===== src/rtl/appliance_cycle_runner_pkg.sv =====
// Shared types for the appliance cycle runner: setting width, state encoding
// and the settings snapshot captured from LD_Project when a cycle starts.
package appliance_pkg;

  localparam int W = 5;

  typedef enum logic [2:0] {
    IDLE  = 3'd0,
    FILL  = 3'd1,
    HEAT  = 3'd2,
    RUN   = 3'd3,
    DRAIN = 3'd4,
    DONE  = 3'd5
  } state_e;

  typedef struct packed {
    logic [W-1:0] temp;
    logic [W-1:0] cap;
    logic [W-1:0] fan;
    logic [W-1:0] timer;
  } settings_t;

endpackage


===== src/rtl/appliance_cycle_runner_if.sv =====
// Settings, sensor and actuator bundle between the appliance cycle runner
// (slave) and whoever drives the settings and sensor side (master).
interface appliance_cycle_runner_if;
  import appliance_pkg::*;

  logic         start;
  logic         abort;
  logic [W-1:0] temp;
  logic [W-1:0] cap;
  logic [W-1:0] fan;
  logic [W-1:0] timer;
  logic [W-1:0] temp_sense;

  logic [2:0]   state;
  logic         busy;
  logic         pump_on;
  logic         heater_on;
  logic         fan_pwm;
  logic         drain_on;
  logic         done;
  logic [W-1:0] time_left;

  modport master (
    output start, abort, temp, cap, fan, timer, temp_sense,
    input  state, busy, pump_on, heater_on, fan_pwm, drain_on, done, time_left
  );

  modport slave (
    input  start, abort, temp, cap, fan, timer, temp_sense,
    output state, busy, pump_on, heater_on, fan_pwm, drain_on, done, time_left
  );

endinterface


===== src/rtl/appliance_cycle_runner_tick_prescaler.sv =====
// Divides the clock into one-cycle ticks every TICK_DIV cycles; clear restarts
// the count so each state sees its first tick exactly TICK_DIV cycles after entry.
module tick_prescaler #(
  parameter int TICK_DIV = 10
) (
  input  logic clk,
  input  logic rst_n,
  input  logic clear,
  output logic tick
);

  localparam int            CW   = $clog2(TICK_DIV);
  localparam logic [CW-1:0] LAST = CW'(TICK_DIV - 1);

  logic [CW-1:0] cnt_q;
  logic [CW-1:0] cnt_d;

  always_comb begin
    cnt_d = cnt_q + 1'b1;
    if (clear || (cnt_q == LAST)) begin
      cnt_d = '0;
    end
  end

  always_ff @(posedge clk or negedge rst_n) begin
    if (!rst_n) begin
      cnt_q <= '0;
    end else begin
      cnt_q <= cnt_d;
    end
  end

  assign tick = (cnt_q == LAST);

endmodule


===== src/rtl/appliance_cycle_runner.sv =====
// Runs one FILL -> HEAT -> RUN -> DRAIN -> DONE appliance cycle from a snapshot
// of the LD_Project settings, driving pump, heater, fan PWM and drain.
module appliance_cycle_runner
  import appliance_pkg::*;
#(
  parameter int TICK_DIV    = 10,
  parameter int DRAIN_TICKS = 3
) (
  input logic                      clk,
  input logic                      rst_n,
  appliance_cycle_runner_if.slave  bus
);

  state_e       state_q;
  state_e       state_d;
  settings_t    snap_q;
  settings_t    snap_d;
  logic [W-1:0] remain_q;
  logic [W-1:0] remain_d;
  logic [W-1:0] pwmCnt_q;
  logic [W-1:0] pwmCnt_d;

  logic         tick;
  logic         entering;
  logic         lastTick;
  logic         fillDone;
  logic         runDone;

  logic         busyVal;
  logic         pumpVal;
  logic         heaterVal;
  logic         fanVal;
  logic         drainVal;
  logic         doneVal;
  logic [W-1:0] timeLeftVal;

  tick_prescaler #(
    .TICK_DIV (TICK_DIV)
  ) u_prescaler (
    .clk   (clk),
    .rst_n (rst_n),
    .clear (entering),
    .tick  (tick)
  );

  // A zero-length counted state leaves after its single entry cycle.
  assign lastTick = tick && (remain_q == W'(1));
  assign fillDone = (snap_q.cap == '0) || lastTick;
  assign runDone  = (snap_q.timer == '0) || lastTick;
  assign entering = (state_d != state_q);

  always_ff @(posedge clk or negedge rst_n) begin
    if (!rst_n) begin
      state_q <= IDLE;
    end else begin
      state_q <= state_d;
    end
  end

  always_comb begin
    state_d = state_q;
    case (state_q)
      IDLE: begin
        if (bus.start) state_d = FILL;
      end
      FILL: begin
        if (bus.abort)     state_d = DRAIN;
        else if (fillDone) state_d = HEAT;
      end
      HEAT: begin
        if (bus.abort)                            state_d = DRAIN;
        else if (bus.temp_sense >= snap_q.temp)   state_d = RUN;
      end
      RUN: begin
        if (bus.abort)    state_d = DRAIN;
        else if (runDone) state_d = DRAIN;
      end
      DRAIN: begin
        if (lastTick) state_d = DONE;
      end
      DONE:    state_d = IDLE;
      default: state_d = IDLE;
    endcase
  end

  // FILL loads straight from the bus because the snapshot is written on the same edge.
  always_comb begin
    snap_d = snap_q;
    if ((state_q == IDLE) && bus.start) begin
      snap_d.temp  = bus.temp;
      snap_d.cap   = bus.cap;
      snap_d.fan   = bus.fan;
      snap_d.timer = bus.timer;
    end

    remain_d = remain_q;
    if (entering) begin
      case (state_d)
        FILL:    remain_d = bus.cap;
        RUN:     remain_d = snap_q.timer;
        DRAIN:   remain_d = W'(DRAIN_TICKS);
        default: remain_d = '0;
      endcase
    end else if (tick && (remain_q != '0)) begin
      remain_d = remain_q - 1'b1;
    end

    pwmCnt_d = '0;
    if ((state_q == RUN) && (state_d == RUN)) begin
      pwmCnt_d = pwmCnt_q + 1'b1;
    end
  end

  always_ff @(posedge clk or negedge rst_n) begin
    if (!rst_n) begin
      snap_q   <= '0;
      remain_q <= '0;
      pwmCnt_q <= '0;
    end else begin
      snap_q   <= snap_d;
      remain_q <= remain_d;
      pwmCnt_q <= pwmCnt_d;
    end
  end

  always_comb begin
    busyVal     = (state_q != IDLE);
    pumpVal     = (state_q == FILL);
    heaterVal   = (state_q == HEAT);
    fanVal      = (state_q == RUN) && (pwmCnt_q < snap_q.fan);
    drainVal    = (state_q == DRAIN);
    doneVal     = (state_q == DONE);
    timeLeftVal = '0;
    if (state_q == RUN) begin
      timeLeftVal = remain_q;
    end
  end

  assign bus.state     = state_q;
  assign bus.busy      = busyVal;
  assign bus.pump_on   = pumpVal;
  assign bus.heater_on = heaterVal;
  assign bus.fan_pwm   = fanVal;
  assign bus.drain_on  = drainVal;
  assign bus.done      = doneVal;
  assign bus.time_left = timeLeftVal;

endmodule

===== src/flat_wrapper.sv =====
// flat-port wrapper written by rule: the top's interface ports become plain ports
module appliance_cycle_runner_flat import appliance_pkg::*;
#(
  parameter int TICK_DIV    = 10,
  parameter int DRAIN_TICKS = 3
)
  (clk, rst_n, bus_start, bus_abort, bus_temp, bus_cap, bus_fan, bus_timer, bus_temp_sense, bus_state, bus_busy, bus_pump_on, bus_heater_on, bus_fan_pwm, bus_drain_on, bus_done, bus_time_left);
  appliance_cycle_runner_if bus_i ();
  input logic clk;
  input logic rst_n;
  input wire logic [$bits(bus_i.start)-1:0] bus_start;
  input wire logic [$bits(bus_i.abort)-1:0] bus_abort;
  input wire logic [$bits(bus_i.temp)-1:0] bus_temp;
  input wire logic [$bits(bus_i.cap)-1:0] bus_cap;
  input wire logic [$bits(bus_i.fan)-1:0] bus_fan;
  input wire logic [$bits(bus_i.timer)-1:0] bus_timer;
  input wire logic [$bits(bus_i.temp_sense)-1:0] bus_temp_sense;
  output wire logic [$bits(bus_i.state)-1:0] bus_state;
  output wire logic [$bits(bus_i.busy)-1:0] bus_busy;
  output wire logic [$bits(bus_i.pump_on)-1:0] bus_pump_on;
  output wire logic [$bits(bus_i.heater_on)-1:0] bus_heater_on;
  output wire logic [$bits(bus_i.fan_pwm)-1:0] bus_fan_pwm;
  output wire logic [$bits(bus_i.drain_on)-1:0] bus_drain_on;
  output wire logic [$bits(bus_i.done)-1:0] bus_done;
  output wire logic [$bits(bus_i.time_left)-1:0] bus_time_left;
  assign bus_i.start = bus_start;
  assign bus_i.abort = bus_abort;
  assign bus_i.temp = bus_temp;
  assign bus_i.cap = bus_cap;
  assign bus_i.fan = bus_fan;
  assign bus_i.timer = bus_timer;
  assign bus_i.temp_sense = bus_temp_sense;
  assign bus_state = bus_i.state;
  assign bus_busy = bus_i.busy;
  assign bus_pump_on = bus_i.pump_on;
  assign bus_heater_on = bus_i.heater_on;
  assign bus_fan_pwm = bus_i.fan_pwm;
  assign bus_drain_on = bus_i.drain_on;
  assign bus_done = bus_i.done;
  assign bus_time_left = bus_i.time_left;
  appliance_cycle_runner #(.TICK_DIV(TICK_DIV), .DRAIN_TICKS(DRAIN_TICKS)) u_core (.clk(clk), .rst_n(rst_n), .bus(bus_i));
endmodule

===== config.mk =====
export PLATFORM = asap7
export DESIGN_NAME = appliance_cycle_runner_flat
export DESIGN_NICKNAME = d
export VERILOG_FILES = /design/src/rtl/appliance_cycle_runner_pkg.sv /design/src/rtl/appliance_cycle_runner_if.sv /design/src/rtl/appliance_cycle_runner_tick_prescaler.sv /design/src/rtl/appliance_cycle_runner.sv /design/src/flat_wrapper.sv
export SDC_FILE = /design/constraint.sdc
export NUM_CORES = 1
export LEC_CHECK = 0
export BUFFER_PORTS_ARGS = -buffer_cell BUFx2_ASAP7_75t_R
export CORE_MARGIN = 1
export CORE_UTILIZATION = 45
export CORNER = BC
export DETAILED_ROUTE_END_ITERATION = 16
export GPL_TIMING_DRIVEN = 0
export PLACE_DENSITY_LB_ADDON = 0.25
export SLEW_MARGIN = 15
export SYNTH_ARGS = -nofsm -noshare
export SYNTH_HDL_FRONTEND = slang
export SYNTH_SLANG_ARGS = --single-unit

===== constraint.sdc =====
# times in ps, capacitances in fF
create_clock -name clk -period 270 [get_ports clk]
set_input_delay 40.5 -clock clk [delete_from_list [all_inputs] [get_ports clk]]
set_output_delay 40.5 -clock clk [all_outputs]
set_load 5 [all_outputs]

== Word-level counts from Yosys, hierarchy flattened ==
Cells that the tools add are included.

* Order comparisons: 2
* Mux-type cells: 15
* Equality and inequality tests: 11
* Reduce and logical (&&, ||, !) cells: 14
* $add $sub $neg: 3

{| class="wikitable"
|+ Operators by type and width
! operator !! number
|-
| 2-to-1 mux 3 bit || 8
|-
| 2-to-1 mux 5 bit || 4
|-
| one-hot mux 3 bit (5 select lines) || 1
|-
| one-hot mux 5 bit (3 select lines) || 1
|-
| zero test 5 bit || 2
|-
| equality test 3 x 2 -> 1 bit, second input constant || 3
|-
| equality test 3 bit, second input constant || 3
|-
| equality test 3 x 1 -> 1 bit, second input constant || 2
|-
| adder 5 x 1 -> 5 bit, second input constant || 1
|-
| equality test 5 x 1 -> 1 bit, second input constant || 1
|-
| >= comparator 5 bit || 1
|-
| logical AND 1 bit || 5
|-
| less-than comparator 5 bit || 1
|-
| nonzero test 5 bit || 1
|-
| subtractor 5 x 1 -> 5 bit, second input constant || 1
|-
| adder 4 x 1 -> 4 bit, second input constant || 1
|-
| equality test 4 bit, second input constant || 1
|-
| 2-to-1 mux 4 bit || 1
|-
| zero test 3 bit || 1
|-
| logical OR 1 bit || 3
|-
| inequality test 3 bit || 1
|-
| nonzero test 3 bit || 1
|-
| nonzero test 2 bit || 1
|}

* Output and inout port bits: 14
* Flip-flop bits (word level): 37
* Logic and storage cells: 53

== Logic depth before layout (Yosys ltp) ==
Gate-level depths: netlist (run 1).

* Depth after elaboration: 9
* Mapped depth: 10
* Depth with buffers taken out: 8

== By module ==
A second synthesis (run 1) with hierarchy kept.

* Cells, all modules: 220
* Area, all modules: 32.222 um2

{| class="wikitable"
|+ By module, submodules not included
! module !! sequential area each (um2) !! area each (um2) !! times used !! cells each
|-
| appliance_cycle_runner || 12.510 || 29.102 || 1 || 198
|-
| tick_prescaler || 1.516 || 3.120 || 1 || 22
|}

== Worst setup path after synthesis (run 1) ==
OpenSTA, ideal clock, no wires.

* Kind: reg2reg
* Start point: reg u_core.remain_q[0]
* End point: reg u_core.remain_q[0]
* Cell stages (with the launch flop): 10
* Setup time: 14.7 ps
* Required time: 255.3 ps
* Buffers on the path: 1
* Period minus slack after synthesis: 258.2 ps
* Data arrival time: 243.5 ps
* Path slack: 11.8 ps
* Cell sequence: DFFASRHQNx1 INVx1 AND5x1 AO31x2 AOI211x1 INVx4 OA211x2 BUFx6f OA211x2 AO31x2

* Longest elaborated chain between the ends: 9

{| class="wikitable"
|+ Ends and longest elaborated chain
! what !! line !! source
|-
| start, declared || appliance_cycle_runner.sv:18 || <nowiki>logic [W-1:0] remain_q;</nowiki>
|-
| start signal, assigned || appliance_cycle_runner.sv:121 || <nowiki>remain_q <= remain_d;</nowiki>
|-
| equality test 5 x 1 -> 1 bit (*) || appliance_cycle_runner.sv:47 || <nowiki>assign lastTick = tick && (remain_q == W'(1));</nowiki>
|-
| logical AND 1 bit (*) || appliance_cycle_runner.sv:47 ||
|-
| logical OR 1 bit, on equally long branches || appliance_cycle_runner.sv:49, appliance_cycle_runner.sv:48 ||
|-
| 2-to-1 mux 3 bit, on equally long branches || appliance_cycle_runner.sv:76, appliance_cycle_runner.sv:68 ||
|-
| 2-to-1 mux 3 bit, on equally long branches || appliance_cycle_runner.sv:75, appliance_cycle_runner.sv:67 ||
|-
| one-hot mux 3 bit (5 select lines) (*) || appliance_cycle_runner.sv:62 || <nowiki>case (state_q)</nowiki>
|-
| via u_core.state_d[1] || appliance_cycle_runner.sv:15 || <nowiki>state_e state_d;</nowiki>
|-
| equality test 3 bit, or another cell as far along || appliance_cycle_runner.sv:98 || <nowiki>case (state_d)</nowiki>
|-
| one-hot mux 5 bit (3 select lines) || appliance_cycle_runner.sv:98 ||
|-
| 2-to-1 mux 5 bit || appliance_cycle_runner.sv:97 || <nowiki>if (entering) begin</nowiki>
|}

Mark *: on every way through the listed nets, which the timed path passes. The rest lies on a longest branch. The select of a mux whose other input is x is not followed.
A chain may end at the register's enable or synchronous reset.

== Worst setup path after layout (run 1) ==
* Start point: reg u_core.snap_q[10] (netlist name)
* End point: reg u_core.remain_q[1]

* Longest elaborated chain between the ends: 8

{| class="wikitable"
|+ Ends and longest elaborated chain
! what !! line !! source
|-
| start, declared || appliance_cycle_runner.sv:16 || <nowiki>settings_t snap_q;</nowiki>
|-
| start signal, assigned || appliance_cycle_runner.sv:120 || <nowiki>snap_q <= snap_d;</nowiki>
|-
| zero test 5 bit (*) || appliance_cycle_runner.sv:48 || <nowiki>assign fillDone = (snap_q.cap == '0) || lastTick;</nowiki>
|-
| logical OR 1 bit (*) || appliance_cycle_runner.sv:48 ||
|-
| 2-to-1 mux 3 bit (*) || appliance_cycle_runner.sv:68 || <nowiki>else if (fillDone) state_d = HEAT;</nowiki>
|-
| 2-to-1 mux 3 bit (*) || appliance_cycle_runner.sv:67 || <nowiki>if (bus.abort) state_d = DRAIN;</nowiki>
|-
| one-hot mux 3 bit (5 select lines) (*) || appliance_cycle_runner.sv:62 ||
|-
| via u_core.state_d[1] || appliance_cycle_runner.sv:15 ||
|-
| equality test 3 bit, or another cell as far along || appliance_cycle_runner.sv:98 ||
|-
| one-hot mux 5 bit (3 select lines) || appliance_cycle_runner.sv:98 ||
|-
| 2-to-1 mux 5 bit || appliance_cycle_runner.sv:97 ||
|}

Mark *: on every way through the listed nets, which the timed path passes. The rest lies on a longest branch.

==> results.cfg, run 1 <==
[pwr]
vdd_drop_max_mv = 5.28
powerDensity_nw_per_um2 = 27200
leakage_nw = 19.9

[grt]
grt_use_total_pct = 7.42
grt_max_degree = 38
first_global_vias = 2276
grt_pass1_wl_um = 1060
gr-total-overflow = 0

[clock_tree]
cts-resized-gates = 0
numCtsBuffers = 5
cts_root_buf = BUFx2
tritoncts = done
cts.sinks = 37
clk_latency_ps = 38
htreeDepth = 2
clockBufferDepth = 2
clkTransAtPathRegs_ps = 26

[worst_setup_path]
max_stage_delay_ps = 50
cp_top_family = compound AO/OA/AOI/OAI gates
cp-startpoint = u_core.snap_q[10]
cp-start-kind = flop
crit_slowest_cell = DFFASRHQNx1
r2r_end = u_core.remain_q[1]
crit_buf_inv = 2
crit_path_end_kind = flop
arrival_ps = 291
cp_max_fo = 10
endpoint = u_core.remain_q[1]
worstSetupPathType = reg -> reg
crit_chain = AND5x2 > AND4x1 > AO31x2 > AOI211x1 > INVx4 > OA211x2 > BUFx6f > AND3x1 > AO31x2
worstRegToRegCells = 9
cp.required_ps = 296
cp.depth = 9
ff2ff_setup_slack_ps = 5
r2r-start = u_core.snap_q[10]
cpMostUsedCell = AO31x2

[detailed_routing]
avgRoutedWirePerCell_um = 1.67
via_per_inst = 6.33
drt-initial-drc-count = 65
first_pass_iters = 4
drt_wl_total_um = 634
postRouteAntennaNets = 0
drc_errors = 0
via_count = 2400

[sta]
setup_viol = 0
postLayoutSetupSlackWorst_ps = 5.13
min_period_ps = 265
slew_violations = 0
finalHoldViolCount = 0
worst_pin_slew_ps = 128
setup_tns_ps = 0
relSlewSlack_pct = 59.9
fin_crit_sh_pct = 98.1
fin_skew_ps = 3.05
fmax_mhz = 3780

[place]
post-place-ws_ps = -8.13
dp_hpwl_um = 477
placed_area_um2 = 39.0
dp_cells = 366
gp_congestion = 0.547
io_buffers = 42

[die]
ios = 43
start_util_pct = 45.9
placementRows = 31
fp.coreArea_um2 = 71.0
die_h_um = 10.5
die_x_um = 10.5
die_area_um2 = 110

[final_layout]
area_growth_pct = 23.2
fin_util_pct = 56.6
fin_nets = 345
drive_gt1_share_pct = 35.6
instances_no_fill = 379
n_antenna_cell = 0
stdcell_area_um2 = 40.2

[synthesis]
ys_ff_latch = 37
netlist_area_um2 = 32.6
ys.flop_type = DFFASRHQNx1
synth_top_cell_by_area = DFFASRHQNx1
yosys-top-cells-count = DFFASRHQNx1, AO21x1, INVx1, AND3x1, NOR2x1
post-synth-top-area-fraction_pct = 43.0
yosys_warnings = 1
yosysSeqAreaShare_pct = 43.0
synth_cells = 226
async_flop_share_pct = 100
synth_cell_type_count = 37
yosysMostFrequentCell = DFFASRHQNx1
synth_area_leaders = DFFASRHQNx1, AO21x1, AND3x1
avgSynthCellArea_um2 = 0.144

[hold_path]
hold_class = in -> reg

[flow_run]
maxCapViolations = 0

[outcome]
status = finished clean
[state kept, by name, indices dropped and copies added (netlist names)]
signal / count
u_core.bus.state: 3
u_core.remain_q: 5
u_core.pwmCnt_q: 5
u_core.snap_q: 20
u_core.u_prescaler.cnt_q: 4
[metrics by stage]
stage                     hold WS, ps  total power [W]
after CTS                        10.8          0.00109
after floorplan                  23.6         0.000878
after detailed placement         49.8         0.000962
after global placement           49.5         0.000957
after global routing             8.78          0.00113
final                            11.1          0.00109
[metal layers]
layer	routed length (µm)	global-route usage (%)	part of all wire, %
M5	23	2.41	3.6
M3	299	13.9	47
M4	58	2.20	9.1
M2	252	17.9	40
M6	0	0	0
M7	0	0	0
[final cells by class]
cell class / instances / area (µm²)
plain buffers: 7 / 0.802
clock buffers: 7 / 0.612
clock inverters: 1 / 0.0729
fillers: 399 / 30.8
inverters: 27 / 1.31
multi-input cells: 154 / 16.4
flip-flops and latches: 37 / 14.0
well taps: 62 / 1.81
tie cells: 37 / 1.62
repair buffers: 47 / 3.50
[report_power, final]
part | switching [W] | internal, W
combinational | 0.000295 | 0.000292
clock | 0.0000706 | 0.0000484
sequential | 0.0000801 | 0.000304
[cell usage in the layout, fill, tap and decap left out, types with 2 or more instances in the layout]
cell and instances:
AO221x1 3, OA21x2 4, AND5x1 3, BUFx3 5, BUFx2 51, AND2x2 12
INVx1 22, NAND2x1 12, AND3x1 19, OA211x2 3, MAJx2 4, AOI211x1 4
AO21x1 23, XOR2x2 2, OR3x1 7, NOR2x1 18, DFFASRHQNx1 37, AND4x1 4
TIEHIx1 37, AO31x2 3, AO32x1 4, INVx2 3, INVx4 2, AO22x1 2
AOI21x1 3, XNOR2x2 4, OR4x1 2, OR2x2 8, BUFx6f 4, OAI21x1 2
[worst register-to-register path, stage by stage (launching register included)]
cell and delay (ps):
DFFASRHQNx1 50, AND5x2 32, AND4x1 24, AO31x2 21, AOI211x1 30, INVx4 16, OA211x2 23, BUFx6f 15
AND3x1 22, AO31x2 19
[cells by family after synthesis]
logic type | Yosys count | share of synthesized area, %
flip-flops | 37 | 43.0
AND/OR/NAND/NOR | 91 | 26.5
AO/OA/AOI/OAI | 53 | 19.3
other | 1 | 0.134
XOR/XNOR | 6 | 2.95
adder cells (fa/ha/maj) | 4 | 1.61
buffers and inverters | 34 | 6.49
[timing repair]
action                     4_1_cts  5_1_grt
setup buffers                    3        2
setup endpoints to repair        4        2
hold buffers                     0        0
[worst min-delay path by stage]
stage	from	endpoint	cells after the start
floorplan	rst_n	u_core.bus.state[0]	0
CTS	bus_fan[1]	u_core.snap_q[6]	2
global route	bus_fan[3]	u_core.snap_q[8]	2
global placement	u_core.snap_q[5]	u_core.snap_q[5]	2
finish	bus_fan[1]	u_core.snap_q[6]	2
detailed placement	u_core.snap_q[5]	u_core.snap_q[5]	2
Note: power is estimated with default switching activity, not from simulation.
==> run 2: changes to the inputs <==
- ABC_AREA: not set -> 1
- SLEW_MARGIN: 15 -> not set
==> run 2 against run 1 <==
Clock skew rose by 0.52 ps. Synthesized cell count rose by 25%. Via count rose by 7.0%. Power rose by 24%. Largest power group unchanged. Highest routed layer unchanged.
==> results.cfg, run 2 <==
[clock_tree]
cts_root_buf = BUFx2
clockBufferDepth = 2
clkTransAtPathRegs_ps = 28
clk_latency_ps = 40
numCtsBuffers = 5
postCtsSetupBuffers = 0
htreeDepth = 2
tritoncts = done
ctsHoldBuffers = 0
cts.sinks = 37
cts-resized-gates = 0

[die]
ios = 43
die_x_um = 11.1
die_h_um = 11.1
start_util_pct = 46.0
fp.coreArea_um2 = 80.4
die_area_um2 = 122
placementRows = 33

[final_layout]
stdcell_area_um2 = 44.7
fin_nets = 398
area_growth_pct = 20.9
largest_register = u_core.snap_q
drive_gt1_share_pct = 26.8
mostFrequentLayoutCells = BUFx2, INVx1, DFFASRHQNx1, TIEHIx1, NOR2x1
largest_reg_flops = 20
reg_top3 = u_core.snap_q x20, u_core.pwmCnt_q x5, u_core.remain_q x5
final_common_cell = BUFx2
n_antenna_cell = 0

[detailed_routing]
first_pass_iters = 4
drc_errors = 0
via_count = 2567
drt_wl_total_um = 684
postRouteAntennaNets = 0
via_per_inst = 5.89
drt-initial-drc-count = 42
avgRoutedWirePerCell_um = 1.57

[sta]
min_period_ps = 256
postLayoutSetupSlackWorst_ps = 13.6
whs_ps = 9.75
relSlewSlack_pct = 60.1
slew_violations = 0
setup_tns_ps = 0
setup_viol = 0
finalHoldViolCount = 0
fin_crit_sh_pct = 95.0
fmax_mhz = 3900
rsz0062_at_grt = false
fin_skew_ps = 3.57
worst_pin_slew_ps = 128

[worst_setup_path]
cp.required_ps = 296
cp-start-kind = flop
worstSetupPathType = reg -> reg
crit_path_end_kind = flop
cp_max_fo = 7
arrival_ps = 283

[place]
dp_hpwl_um = 537
io_buffers = 42
placed_area_um2 = 43.5
gp_congestion = 0.524
post-place-ws_ps = 11.8

[synthesis]
netlist_area_um2 = 37.0
ys.flop_type = DFFASRHQNx1
yosys_warnings = 1
yosys-top-cells-count = INVx1, DFFASRHQNx1, NOR2x1, AO21x1
synth_cell_type_count = 30
async_flop_share_pct = 100
avgSynthCellArea_um2 = 0.131
yosysMostFrequentCell = INVx1
ys_ff_latch = 37
synth_area_leaders = DFFASRHQNx1, NOR2x1, AO21x1
post-synth-top-area-fraction_pct = 37.9
synth_cells = 282
yosysSeqAreaShare_pct = 37.9
synth_top_cell_by_area = DFFASRHQNx1

[pwr]
vdd_drop_max_mv = 7.47
leakage_nw = 22.4
powerDensity_nw_per_um2 = 30100

[outcome]
status = finished clean

[grt]
first_global_vias = 2516
grt_max_degree = 38
grt_pass1_wl_um = 1130
grt_use_total_pct = 7.19
gr-total-overflow = 0

[flow_run]
maxCapViolations = 0

[hold_path]
hold_class = in -> reg
-- run 2: kinds of logic after synthesis --
logic type             count (synthesis)  synth area share, %
flip-flops                            37                 37.9
buffers and inverters                 51                 7.45
XOR/XNOR                               8                 3.51
AO/OA/AOI/OAI                         68                 19.6
AND/OR/NAND/NOR                      117                 31.4
other                                  1                0.118
-- run 2: report_power, final --
| part | switching (W) | internal (W) | total, W |
|---|---|---|---|
| Combinational | 0.000467 | 0.000333 | 0.000800 |
| Sequential | 0.0000844 | 0.000309 | 0.000393 |
| Clock | 0.0000754 | 0.0000777 | 0.000153 |
-- run 2: final timing paths --
kind	slack [ps]	start	end	cells after the start
setup / recovery	14	u_core.remain_q[0]	u_core.remain_q[1]	9
hold / removal	10	bus_temp[1]	u_core.snap_q[16]	2
setup reg to reg	14	u_core.remain_q[0]	u_core.remain_q[1]	9
hold reg to reg	49	u_core.snap_q[5]	u_core.snap_q[5]	2
max in group asynchronous	222	rst_n	u_core.remain_q[4]	1
min in group asynchronous	16	rst_n	u_core.pwmCnt_q[3]	1
-- run 2: stage by stage --
step                      total power, W  util, %  instances
after floorplan                  0.00108        -        318
after global placement           0.00117     54.2        426
after detailed placement         0.00118     54.2        426
after CTS                        0.00133     55.3        434
after global routing             0.00140     55.6        436
final                            0.00135     55.6        436
-- run 2: final cells by class --
cell class                 count  area [µm²]
timing repair buffer          44        3.30
clock buffer                   7       0.831
multi-input combinational    193        20.1
sequential                    37        14.0
tap                           66        1.92
inverter                      43        2.01
clock inverter                 1      0.0875
tie                           37        1.62
fill                         478        35.7
buffer                         8       0.744
-- run 2: critical path, cell delays in order, from the launching register on --
cell and delay [ps]:
DFFASRHQNx1 59, INVx1 16, NAND3x1 18, NOR3x1 24
AO21x2 30, INVx1 14, AOI21x1 13, OAI21x1 36
NOR3x1 19, AOI21x1 12
-- run 2: per-layer routing --
metal,wire length [µm],track usage (%),part of all wire [%],vias to the layer above
M2,290,17.5,42,1371
M7,0,0,0,-
M6,0,0,0,0
M5,25,2.12,3.7,0
M1,-,-,-,1040
M3,313,13.6,46,130
M4,54,2.04,7.9,26
